**src/rtl/adder_pkg.sv**
```systemverilog
// Shared definitions for the wide sequential adder: chunk width, FSM states
// and index sizing.
package adder_pkg;

    localparam int CHUNK_W = 32;

    typedef enum logic [1:0] {
        IDLE = 2'd0,
        RUN  = 2'd1,
        DONE = 2'd2
    } state_t;

    // A chunk index needs at least one bit, even when there is only one chunk.
    function automatic int idx_w(input int words);
        return (words > 1) ? $clog2(words) : 1;
    endfunction

endpackage

```
**src/rtl/wide_add_seq_if.sv**
```systemverilog
// Operand and result handshakes of the wide sequential adder.
interface wide_add_seq_if #(
    parameter int WORDS = 4
);
    logic                  in_valid;
    logic                  in_ready;
    logic [WORDS*32-1:0]   A;
    logic [WORDS*32-1:0]   B;
    logic                  Cin;
    logic                  out_valid;
    logic                  out_ready;
    logic [WORDS*32-1:0]   S;
    logic                  Cout;

    modport master (
        output in_valid, A, B, Cin, out_ready,
        input  in_ready, out_valid, S, Cout
    );

    modport slave (
        input  in_valid, A, B, Cin, out_ready,
        output in_ready, out_valid, S, Cout
    );
endinterface

```
**src/rtl/CSLA32Bit.sv**
```systemverilog
// 32-bit carry-select adder: the upper half is precomputed for both carry
// values and chosen by the carry out of the lower half.
module CSLA32Bit (
    input  logic [31:0] A,
    input  logic [31:0] B,
    input  logic        Cin,
    output logic [31:0] S,
    output logic        Cout
);
    logic [16:0] lo;
    logic [16:0] hi0;
    logic [16:0] hi1;

    assign lo  = {1'b0, A[15:0]}  + {1'b0, B[15:0]}  + {16'b0, Cin};
    assign hi0 = {1'b0, A[31:16]} + {1'b0, B[31:16]};
    assign hi1 = {1'b0, A[31:16]} + {1'b0, B[31:16]} + 17'd1;

    assign S    = {(lo[16] ? hi1[15:0] : hi0[15:0]), lo[15:0]};
    assign Cout = lo[16] ? hi1[16] : hi0[16];
endmodule

```
**src/rtl/wide_add_seq.sv**
```systemverilog
// Adds two WORDS x 32-bit operands by streaming them LSW first through one
// 32-bit carry-select adder, chaining the carry between chunks.
module wide_add_seq
    import adder_pkg::*;
#(
    parameter int WORDS = 4
) (
    input  logic          clk,
    input  logic          rst,
    wide_add_seq_if.slave bus
);
    localparam int W  = WORDS * CHUNK_W;
    localparam int IW = idx_w(WORDS);
    localparam logic [IW-1:0] LAST = IW'(WORDS - 1);

    state_t          state;
    state_t          state_nxt;
    logic [IW-1:0]   idx;
    logic [W-1:0]    a_buf;
    logic [W-1:0]    b_buf;
    logic [W-1:0]    s_reg;
    logic            carry;
    logic            cout_reg;
    logic            in_rdy;
    logic            out_vld;
    logic            accept;
    logic [CHUNK_W-1:0] add_s;
    logic            add_c;

    always_ff @(posedge clk or posedge rst) begin
        if (rst) state <= IDLE;
        else     state <= state_nxt;
    end

    always_comb begin
        state_nxt = state;
        in_rdy    = 1'b0;
        out_vld   = 1'b0;
        case (state)
            IDLE: begin
                in_rdy = 1'b1;
                if (bus.in_valid) state_nxt = RUN;
            end
            RUN: begin
                if (idx == LAST) state_nxt = DONE;
            end
            DONE: begin
                out_vld = 1'b1;
                if (bus.out_ready) state_nxt = IDLE;
            end
            default: state_nxt = IDLE;
        endcase
    end

    // in_ready must read low for as long as reset is held, not just after it.
    assign bus.in_ready  = in_rdy & ~rst;
    assign bus.out_valid = out_vld;
    assign bus.S         = s_reg;
    assign bus.Cout      = cout_reg;
    assign accept        = in_rdy & bus.in_valid;

    // The low chunk of each operand buffer always feeds the adder.
    CSLA32Bit u_csla (
        .A    (a_buf[CHUNK_W-1:0]),
        .B    (b_buf[CHUNK_W-1:0]),
        .Cin  (carry),
        .S    (add_s),
        .Cout (add_c)
    );

    always_ff @(posedge clk or posedge rst) begin
        if (rst) begin
            a_buf    <= '0;
            b_buf    <= '0;
            s_reg    <= '0;
            carry    <= 1'b0;
            cout_reg <= 1'b0;
            idx      <= '0;
        end else if (accept) begin
            a_buf <= bus.A;
            b_buf <= bus.B;
            carry <= bus.Cin;
            idx   <= '0;
        end else if (state == RUN) begin
            a_buf <= a_buf >> CHUNK_W;
            b_buf <= b_buf >> CHUNK_W;
            s_reg[idx*CHUNK_W +: CHUNK_W] <= add_s;
            carry <= add_c;
            if (idx == LAST) begin
                cout_reg <= add_c;
                idx      <= '0;
            end else begin
                idx <= idx + 1'b1;
            end
        end
    end
endmodule

```
**src/flat_wrapper.sv**
```systemverilog
// flat-port wrapper written by rule: the top's interface ports become plain ports
module wide_add_seq_flat import adder_pkg::*;
#(
    parameter int WORDS = 4
)
  (clk, rst, bus_in_valid, bus_A, bus_B, bus_Cin, bus_out_ready, bus_in_ready, bus_out_valid, bus_S, bus_Cout);
  wide_add_seq_if #(.WORDS(WORDS)) bus_i ();
  input  logic clk;
  input  logic rst;
  input wire logic [$bits(bus_i.in_valid)-1:0] bus_in_valid;
  input wire logic [$bits(bus_i.A)-1:0] bus_A;
  input wire logic [$bits(bus_i.B)-1:0] bus_B;
  input wire logic [$bits(bus_i.Cin)-1:0] bus_Cin;
  input wire logic [$bits(bus_i.out_ready)-1:0] bus_out_ready;
  output wire logic [$bits(bus_i.in_ready)-1:0] bus_in_ready;
  output wire logic [$bits(bus_i.out_valid)-1:0] bus_out_valid;
  output wire logic [$bits(bus_i.S)-1:0] bus_S;
  output wire logic [$bits(bus_i.Cout)-1:0] bus_Cout;
  assign bus_i.in_valid = bus_in_valid;
  assign bus_i.A = bus_A;
  assign bus_i.B = bus_B;
  assign bus_i.Cin = bus_Cin;
  assign bus_i.out_ready = bus_out_ready;
  assign bus_in_ready = bus_i.in_ready;
  assign bus_out_valid = bus_i.out_valid;
  assign bus_S = bus_i.S;
  assign bus_Cout = bus_i.Cout;
  wide_add_seq #(.WORDS(WORDS)) u_core (.clk(clk), .rst(rst), .bus(bus_i));
endmodule
```
**config.mk**
```make
export PLATFORM = asap7
export DESIGN_NAME = wide_add_seq_flat
export DESIGN_NICKNAME = d
export VERILOG_FILES = /design/src/rtl/adder_pkg.sv /design/src/rtl/wide_add_seq_if.sv /design/src/rtl/CSLA32Bit.sv /design/src/rtl/wide_add_seq.sv /design/src/flat_wrapper.sv
export SDC_FILE = /design/constraint.sdc
export NUM_CORES = 1
export LEC_CHECK = 0
export BUFFER_PORTS_ARGS = -buffer_cell BUFx2_ASAP7_75t_R
export CAP_MARGIN = 20
export CELL_PAD_IN_SITES_DETAIL_PLACEMENT = 1
export CELL_PAD_IN_SITES_GLOBAL_PLACEMENT = 1
export CORE_ASPECT_RATIO = 0.75
export CORE_MARGIN = 3
export CORE_UTILIZATION = 45
export CORNER = BC
export CTS_CLUSTER_DIAMETER = 25
export DETAILED_ROUTE_END_ITERATION = 8
export PLACE_DENSITY = 0.85
export RECOVER_POWER = 25
export SYNTH_ARGS = -nofsm -noshare
export SYNTH_HDL_FRONTEND = slang
export SYNTH_HIERARCHICAL = 1
export SYNTH_MINIMUM_KEEP_SIZE = 0
export SYNTH_SLANG_ARGS = --single-unit
```
**constraint.sdc**
```tcl
# times in ps, capacitances in fF
create_clock -name clk -period 1465 [get_ports clk]
set_clock_uncertainty 10 [all_clocks]
set_input_delay 0 -clock clk [delete_from_list [all_inputs] [get_ports clk]]
set_output_delay 0 -clock clk [all_outputs]
set_load 2 [all_outputs]
```
==> results of run 1 <==
-- timing repair --
action,in CTS,in global routing
hold endpoints to repair,376,302
setup buffers,0,0
endpoints found under the setup margin,0,0
hold buffers,585,699
-- area by class of cell --
class	count	area (um^2)	share of cell area, %
tap	206	6.007	1.337
multi-input combinational	1006	124.8	27.78
sequential	390	147.8	32.90
timing repair buffer	1693	124.3	27.66
clock buffer	29	7.888	1.755
clock inverter	6	1.050	0.2336
inverter	465	20.40	4.539
tie	390	17.06	3.796
-- metrics by stage --
step,utilization (%),setup slack [ps]
global route,67.36,912.0
finish,67.36,901.4
floorplan,-,548.3
global placement,51.93,1015
detailed placement,51.93,1010
CTS,59.66,984.0
-- worst max path at each step --
stage                  endpoint  depth (start not counted)  slack (ps)
6_report           bus_in_ready                          6         901
4_1_cts            bus_in_ready                          6         984
3_5_place_dp   u_core/bus.S[95]                         16        1010
3_3_place_gp   u_core/bus.S[95]                         16        1015
5_1_grt            bus_in_ready                          6         912
2_1_floorplan      bus_in_ready                          2         548
-- worst register-to-register path, stage delays in order, from the launching register on --
cell and delay, ps:
DFFASRHQNx1 56, BUFx6f 45, BUFx6f 99, BUFx3 116, AND2x2 106, AO32x1 55
BUFx2 18
-- routing by layer --
layer,up-vias,track usage (%)
M4,689,4.905
M1,10489,-
M6,20,0
M5,26,4.397
M3,3930,25.95
M7,-,0
M2,17729,24.44
-- where the power goes --
part	internal, mW	switching [mW]
registers	0.679	0.166
logic	0.899	0.993
clock network	0.155	0.159
-- synth_stat cells, types with 2 or more instances --
cell         count
AO31x2           3
BUFx4f           2
AND2x2          23
AO221x1         37
FAx1             3
AND3x1         273
AND5x1          33
OR2x2           10
AND4x1          65
AO22x1           2
AO21x1          91
MAJx2           22
OA21x2           5
XOR2x1           2
OA211x2          7
NAND2x1          3
INVx2            2
BUFx2           98
INVx1          463
BUFx3           58
NOR2x1          38
AND4x2           2
AO21x2          61
OR5x1            2
OR4x2            2
XNOR2x2         29
OR3x1            4
DFFASRHQNx1    390
AO32x1          41
BUFx6f          10
AND2x4           3
XOR2x2          39
AOI221x1       192
AOI21x1          6
-- kinds of logic after synthesis --
| family | after synthesis | share of synthesized area [%] |
|---|---|---|
| flops | 390 | 48.16 |
| buf+inv | 633 | 11.17 |
| fa+ha+maj | 25 | 1.140 |
| xor+xnor | 70 | 3.667 |
| simple gates | 464 | 14.08 |
| other cells | 1 | 0.01425 |
| compound gates | 447 | 21.77 |
-- state kept, by name (all words and copies together) (netlist names) --
signal,flops
u_core/state,2
u_core/b_buf,128
u_core/bus.Cout,1
u_core/idx,2
u_core/a_buf,128
u_core/bus.S,128
u_core/carry,1
==> impl_metrics.toml, run 1 <==
[status]
status = "complete, but fails checks"
violations = "hold timing, capacitance limit, slew limit"

[route]
first_iter_violations = 963
dr.pass1.iters = 4
drc = 0
ant_nets = 0
m4_length_mm = 2.216
vias_per_cell = 7.857
m3_length_mm = 7.488
m2Wirelength_mm = 4.107
wirelength_mm = 15.20
routedWlPerCell_um = 3.632
num_vias = 32883
top_layer = "M7"

[global_routing]
grt_use_total_pct = 12.25
grt_pass1_wl_mm = 15.92
grt_max_degree = 142
grt_pass1_vias = 25045
gr-total-overflow = 0

[die]
core_area_um2 = 667.1
initial_utilization_pct = 46.02
die_area_mm2 = 0.001035
io-pin-count = 392
rows = 82
die_h_um = 28.62
die_w_um = 36.16

[sta]
fmax_mhz = 1774
setup_tns_ps = 0
hold-worst-slack_ps = -27.81
rsz0062_at_grt = "false"
final_max_slew_viol_count = 324
setup_viol = 0
finalHoldViolations = 34
fin_crit_ps = 563.6
tightest_slew_ps = 476.6
fin_crit_sh_pct = 38.47
slew_headroom_pct = -48.95

[cts]
cts.repair.resized = 0
tritoncts = "done"
cts_buffer_depth = 3
cts_made_buffers = 21
cts-root-buf = "BUFx8"
clock_latency_ps = 77
cts_sinks = 390
htreeDepth = 1
clk_pin_slew_worst_paths_ps = 17

[synthesis]
syn-instance-count = 2030
synthTopCellsByArea = "DFFASRHQNx1, AOI221x1, AND3x1"
synth_area_um2 = 307.0
synth_cell_type_count = 43
async_flop_share_pct = 100.0
synth-main-ff-cell = "DFFASRHQNx1"
yosys_warnings = 34
avgSynthCellArea_um2 = 0.1512
ys_ff_latch = 390
synth_top_area_share_pct = 48.16
synth-seq-area-share_pct = 48.16
synth_area_leader_cell = "DFFASRHQNx1"

[place]
dp_cells = 2864
place_congestion = 0.5725
dpl.hpwl_mm = 6.703
io_buffers = 391
dpl-instance-area_um2 = 346.5

[critical_path]
crit_family = "buffers and inverters"
cp_data_arrival_time_ps = 554
critPathMaxStageDelay_ps = 72
crit_path_end_kind = "output port"
r2r_slack_ps = 952
path_class = "reg -> out"
cp.buffers_inverters = 4
crit_path_start = "u_core/state[1]"
crit_chain = "BUFx6f -> BUFx6f -> BUFx3 -> AND2x2 -> AND2x2 -> BUFx2"
crit_path_top_delay_cell = "BUFx3"
required_ps = 1455
worstRegToRegCells = 6
r2r-start = "u_core/state[1]"
start_kind = "register"
r2r_end = "u_core/a_buf[101]"
cp_max_fo = 141

[finish]
syn_to_final_growth_pct = 46.39
mostFrequentLayoutCell = "BUFx2"
final_cell_mix = "BUFx2, INVx1, DFFASRHQNx1, TIEHIx1, AND3x1"
layout.cells.non_filler = 4185
antenna_cells = 0
fillCellCount = 5404
nNetsFinal = 4231
stdcell_area_um2 = 449.4
drive_gt1_share_pct = 48.83

[worst_hold_path]
whs_path_depth = 5
whs_endpoint = "u_core/a_buf[99]"
hp-start = "bus_A[99]"
hold_path.class = "in -> reg"

[pwr]
p_per_area_mw_per_mm2 = 6790
p_total_mw = 3.052
peakVddDrop_mv = 2.771
power_leakage_nw = 208.2

[run]
maxCapViolations = 3
No activity file was read; power rests on OpenSTA's default activity.
==> run 2: changes to the inputs <==
- ABC_AREA: default -> 1
- clock period: 1465 -> 580 ps (I/O delays scaled with it)
==> run 2 against run 1 <==
Net effect:
- the run ends with hold timing, slew limit unresolved
- synthesized area grew 15%
- worst setup slack lost 850 ps
- design area is 15% higher
- count of clock-buffer cells in the layout is 3 higher
- first-iteration DRC count shrank 0.73%
- clock power grew to 2.7 times the previous value
- global-route usage shrank 0.076 points
- cell count up 21%
- die area grew 12%
- critical endpoint is now u_core/b_buf[62]
==> impl_metrics.toml, run 2 <==
[status]
status = "complete, but fails checks"
violations = "hold timing, slew limit"

[route]
vias_per_cell = 7.674
drc = 0
dr.pass1.iters = 8
ant_nets = 0
first_iter_violations = 956
num_vias = 38847
wirelength_mm = 20.00
routedWlPerCell_um = 3.952

[synthesis]
ys_ff_latch = 390
synth-seq-area-share_pct = 41.89
synth_top_area_share_pct = 41.89
synthTopCellsByArea = "DFFASRHQNx1, NAND2x1, NAND3x1"
synth_area_um2 = 353.0
synth_area_leader_cell = "DFFASRHQNx1"
yosys_warnings = 34
synth-main-ff-cell = "DFFASRHQNx1"
synth_most_common_cell = "NAND2x1"
synth_cell_type_count = 38
synthTopCellsByCount = "NAND2x1, INVx1, DFFASRHQNx1"
async_flop_share_pct = 100.0
syn-instance-count = 2565
avgSynthCellArea_um2 = 0.1376

[finish]
final_cell_mix = "BUFx2, NAND2x1, INVx1"
drive_gt1_share_pct = 45.92
antenna_cells = 0
nNetsFinal = 5091
fin_util_pct = 67.60
stdcell_area_um2 = 518.7
syn_to_final_growth_pct = 46.96
mostFrequentLayoutCell = "BUFx2"

[critical_path]
worstRegToRegCells = 6
r2r_end = "u_core/b_buf[62]"
start_kind = "register"
r2r_slack_ps = 56
path_class = "reg -> reg"
cp_data_arrival_time_ps = 580
r2r-start = "u_core/state[0]"
crit_path_end_kind = "register"
required_ps = 636
cp_max_fo = 92

[pwr]
swShare_pct = 50.79
power.switching_mw = 4.031
p_per_area_mw_per_mm2 = 15300
p_int_mw = 3.904
p_comb_share_pct = 65.6
clkPwrFrac_pct = 10.6
power_leakage_nw = 278.6
peakVddDrop_mv = 7.819
seqPwrFrac_pct = 23.7

[sta]
fin_crit_sh_pct = 90.34
finalHoldViolations = 53
worst_slack_ps = 56.03
rsz0062_at_grt = "false"
setup_viol = 0
fmax_mhz = 1909
final_max_slew_viol_count = 62
tightest_slew_ps = 463.2
setup_tns_ps = 0
slew_headroom_pct = -44.75
hold-worst-slack_ps = -22.50
fin_crit_ps = 524.0

[die]
rows = 88
initial_utilization_pct = 46.00
die_area_mm2 = 0.001160
io-pin-count = 392
die_w_um = 38.34
die_h_um = 30.25
core_area_um2 = 767.3

[global_routing]
gr-total-overflow = 0
grt_max_degree = 123
grt_use_total_pct = 12.18
grt_pass1_wl_mm = 17.51
grt_pass1_vias = 26988

[cts]
tritoncts = "done"
cts_buffer_depth = 3
cts_sinks = 390
cts.repair.resized = 0
cts_made_buffers = 22
htreeDepth = 1
clk_pin_slew_worst_paths_ps = 25
clock_latency_ps = 80
cts-root-buf = "BUFx8"

[place]
dpl.hpwl_mm = 7.229
dp_slack_ps = 193.8
io_buffers = 391
place_congestion = 0.5656
dpl-instance-area_um2 = 396.4

[worst_hold_path]
whs_endpoint = "u_core/a_buf[85]"
whs_path_depth = 7
hp-start = "bus_A[85]"
hold_path.class = "in -> reg"

[run]
maxCapViolations = 0
## run 2: cell types whose count changed after synthesis, sizes merged, moves of 64 or more
| cell | delta |
|---|---|
| AND4 | -67 |
| INV | +72 |
| OAI22 | +64 |
| AO21 | -128 |
| NAND3 | +258 |
| NOR2 | +95 |
| OAI21 | +64 |
| NAND2 | +782 |
| AOI221 | -190 |
| AND3 | -265 |
## run 2: critical path, cell delays in order, from the launching register on
cell,delay (ps)
DFFASRHQNx1,87
INVx1,39
OAI21x1,61
BUFx6f,45
NAND2x1,75
NAND3x1,18
BUFx2,21
## run 2: routing by layer
| layer | GRT usage, % | routed length [um] |
|---|---|---|
| M2 | 24.81 | 5148 |
| M7 | 0 | 61 |
| M6 | 0 | 201 |
| M4 | 5.351 | 4382 |
| M5 | 4.293 | 1507 |
| M3 | 24.99 | 8701 |
## run 2: stage by stage
step                      std cells  hold WS [ps]  power (mW)
after detailed placement       3474         3.717       5.803
after global routing           5062        -23.05       7.959
after CTS                      4216        -74.57       6.944
after floorplan                2954        -8.983       5.249
final                          5062        -22.50       7.935
after global placement         3474         3.385       5.756
## run 2: power by group through the flow
| stage | combinational (mW) | sequential, mW | clock [mW] |
|---|---|---|---|
| 4_1_cts | 4.38 | 1.77 | 0.793 |
| 2_1_floorplan | 3.48 | 1.77 | 0 |
| 3_5_place_dp | 4.01 | 1.79 | 0 |
| 5_1_grt | 5.23 | 1.88 | 0.843 |
| 3_3_place_gp | 3.97 | 1.78 | 0 |
| 6_report | 5.21 | 1.88 | 0.842 |
## run 2: timing repair
item                                   4_1_cts  5_1_grt
hold buffers                               704      844
endpoints found under the hold margin      377      375
setup buffers                                0        0
## run 2: cell type report
class / instances / area, um^2
clock buffer: 32 / 8.223
clock inverter: 6 / 1.341
fill: 6346 / 248.6
inverter: 537 / 23.71
multi-input combinational: 1520 / 169.7
sequential: 390 / 147.8
tap: 221 / 6.444
tie: 390 / 17.06
timing repair buffer: 1966 / 144.3
## run 2: cell families after synthesis
| group | Yosys count | share of synthesized area (%) |
|---|---|---|
| flip-flops | 390 | 41.89 |
| buffers and inverters | 654 | 10.08 |
| other | 1 | 0.01239 |
| AO/OA/AOI/OAI | 224 | 7.659 |
| XOR/XNOR | 60 | 2.755 |
| adder cells (fa/ha/maj) | 4 | 0.2107 |
| AND/OR/NAND/NOR | 1232 | 37.40 |
## run 2: worst max path at each step
stage / from / to / slack (ps) / cells past startpoint
after floorplan: rst / u_core/a_buf[0] / 199 / 1
after global placement: u_core/b_buf[0] / u_core/bus.S[60] / 199 / 16
after detailed placement: u_core/b_buf[0] / u_core/bus.S[60] / 194 / 16
after CTS: u_core/b_buf[0] / u_core/bus.S[61] / 190 / 17
after global routing: u_core/state[0] / u_core/b_buf[52] / 144 / 6
final: u_core/state[0] / u_core/b_buf[62] / 56 / 6
==> run 3: changes to the inputs <==
- CORE_UTILIZATION: 45 -> 42
- PLACE_DENSITY: 0.85 -> 0.83
- clock period: 580 -> 455 ps (I/O delays scaled with it)
==> run 3 against run 2 <==
Net effect:
- the run ends with hold timing, capacitance limit, slew limit unresolved
- sequential power up 26%
- die area increased by 5.9%
- design area grew 0.37%
- total power grew 24%
- utilization down 4.9 points
- largest power group unchanged
==> impl_metrics.toml, run 3 (synthesis gave the netlist of run 2 again) <==
[route]
num_vias = 37157
drc = 0
dr.pass1.iters = 7
wirelength_mm = 18.44
m4_length_mm = 3.435
ant_nets = 0
m3_length_mm = 8.496
m2Wirelength_mm = 5.035
routedWlPerCell_um = 3.619
first_iter_violations = 850
vias_per_cell = 7.291

[sta]
rsz0062_at_grt = "false"
tightest_slew_ps = 385.4
hold-worst-slack_ps = -21.98
slew_headroom_pct = -20.44
fmax_mhz = 2519
finalHoldViolations = 70
setup_tns_ps = 0
fin_crit_sh_pct = 87.26
final_max_slew_viol_count = 108
fin_crit_ps = 397.0
setup_viol = 0

[pwr]
peakVddDrop_mv = 6.789
p_total_mw = 9.878
power_leakage_nw = 280.2
p_per_area_mw_per_mm2 = 18970

[global_routing]
grt_pass1_vias = 26840
grt_pass1_wl_mm = 17.12
grt_max_degree = 114
grt_use_total_pct = 11.32
gr-total-overflow = 0

[cts]
cts_hold_buf = 708
cts_buffer_depth = 3
cts_made_buffers = 22
cts-root-buf = "BUFx8"
tritoncts = "done"
cts.repair.resized = 0
cts_setup_buffers = 0
clk_pin_slew_worst_paths_ps = 22
cts_sinks = 390
htreeDepth = 1
clock_latency_ps = 85

[critical_path]
crit_path_top_delay_cell = "DFFASRHQNx1"
critPathMaxStageDelay_ps = 89
crit_chain = "INVx1 -> OAI21x1 -> BUFx6f -> NAND2x1 -> NAND3x1 -> BUFx2"
crit_path_end_kind = "register"
r2r-start = "u_core/state[0]"
cp_data_arrival_time_ps = 454
r2r_slack_ps = 58
worstRegToRegCells = 6
cp_max_fo = 90
r2r_end = "u_core/a_buf[34]"
required_ps = 512
path_class = "reg -> reg"
start_kind = "register"

[worst_hold_path]
whs_path_depth = 7
hp-start = "bus_B[40]"
whs_endpoint = "u_core/b_buf[40]"
hold_path.class = "in -> reg"

[status]
violations = "hold timing, capacitance limit, slew limit"
status = "complete, but fails checks"

[finish]
fin_util_pct = 62.70
final_cell_mix = "BUFx2, NAND2x1, INVx1"
syn_to_final_growth_pct = 47.50
antenna_cells = 0
nNetsFinal = 5116
mostFrequentLayoutCell = "BUFx2"
layout.cells.non_filler = 5096
fillCellCount = 6677
drive_gt1_share_pct = 46.19

[place]
io_buffers = 391
dpl.hpwl_mm = 7.399
dp_cells = 3499
place_congestion = 0.5668

[die]
core_area_um2 = 830.3
die_w_um = 39.47
rows = 92
die_area_mm2 = 0.001228
io-pin-count = 392
die_h_um = 31.11
initial_utilization_pct = 42.51

[run]
maxCapViolations = 1
run 3: changes by cell type in the layout (fill, tap and decap cells not counted):
cell and delta:
BUFx12 +1, BUFx2 +16, BUFx3 +12, CKINVDCx6p67 -1, BUFx16f +1, INVx4 -1, BUFx8 -4
run 3: power by group:
group	internal [mW]	switching (mW)	leakage, nW	total (mW)
Sequential	2.01	0.364	43.6	2.37
Combinational	2.42	4.05	228	6.47
Clock	0.501	0.532	8.29	1.03
run 3: final cells by class:
cell class | instances | area, um^2 | share of cell area (%)
clock inverters | 4 | 0.9040 | 0.1736
tie cells | 390 | 17.06 | 3.277
clock buffers | 33 | 8.048 | 1.546
repair buffers | 1991 | 146.6 | 28.15
well taps | 231 | 6.736 | 1.294
inverters | 537 | 23.71 | 4.554
multi-input cells | 1520 | 169.7 | 32.60
flip-flops and latches | 390 | 147.8 | 28.40
run 3: metal layers:
layer	share of wire, %	vias to the layer above	GRT usage [%]
M2	27	19863	23.10
M4	19	758	4.572
M3	46	4688	23.21
M1	-	11792	-
M7	0.15	-	0
M5	7.6	40	4.420
M6	0.25	16	0
run 3: worst max-delay path by stage:
stage,from,end
finish,u_core/state[0],u_core/a_buf[34]
global route,u_core/a_buf[0],u_core/carry
CTS,u_core/b_buf[0],u_core/bus.S[55]
detailed placement,u_core/b_buf[0],u_core/bus.S[55]
global placement,u_core/b_buf[0],u_core/bus.S[55]
floorplan,rst,u_core/a_buf[0]
run 3: per-stage QoR:
| stage | hold WS, ps | cell area, um^2 | worst slack, ps |
|---|---|---|---|
| 2_1_floorplan | -8.983 | 370.0 | 74.08 |
| 3_3_place_gp | 3.330 | 398.0 | 110.4 |
| 3_5_place_dp | 3.691 | 398.0 | 106.9 |
| 4_1_cts | -74.32 | 458.6 | 94.37 |
| 5_1_grt | -24.18 | 520.6 | 60.18 |
| 6_report | -21.98 | 520.6 | 57.96 |
run 3: worst max-delay path, delay by kind of cell (launching register included):
family | cells | cell delay (ps)
buffers and inverters | 3 | 97
DFF | 1 | 89
and+or+nand+nor | 2 | 60
AOI/OAI and AO/OA | 1 | 33
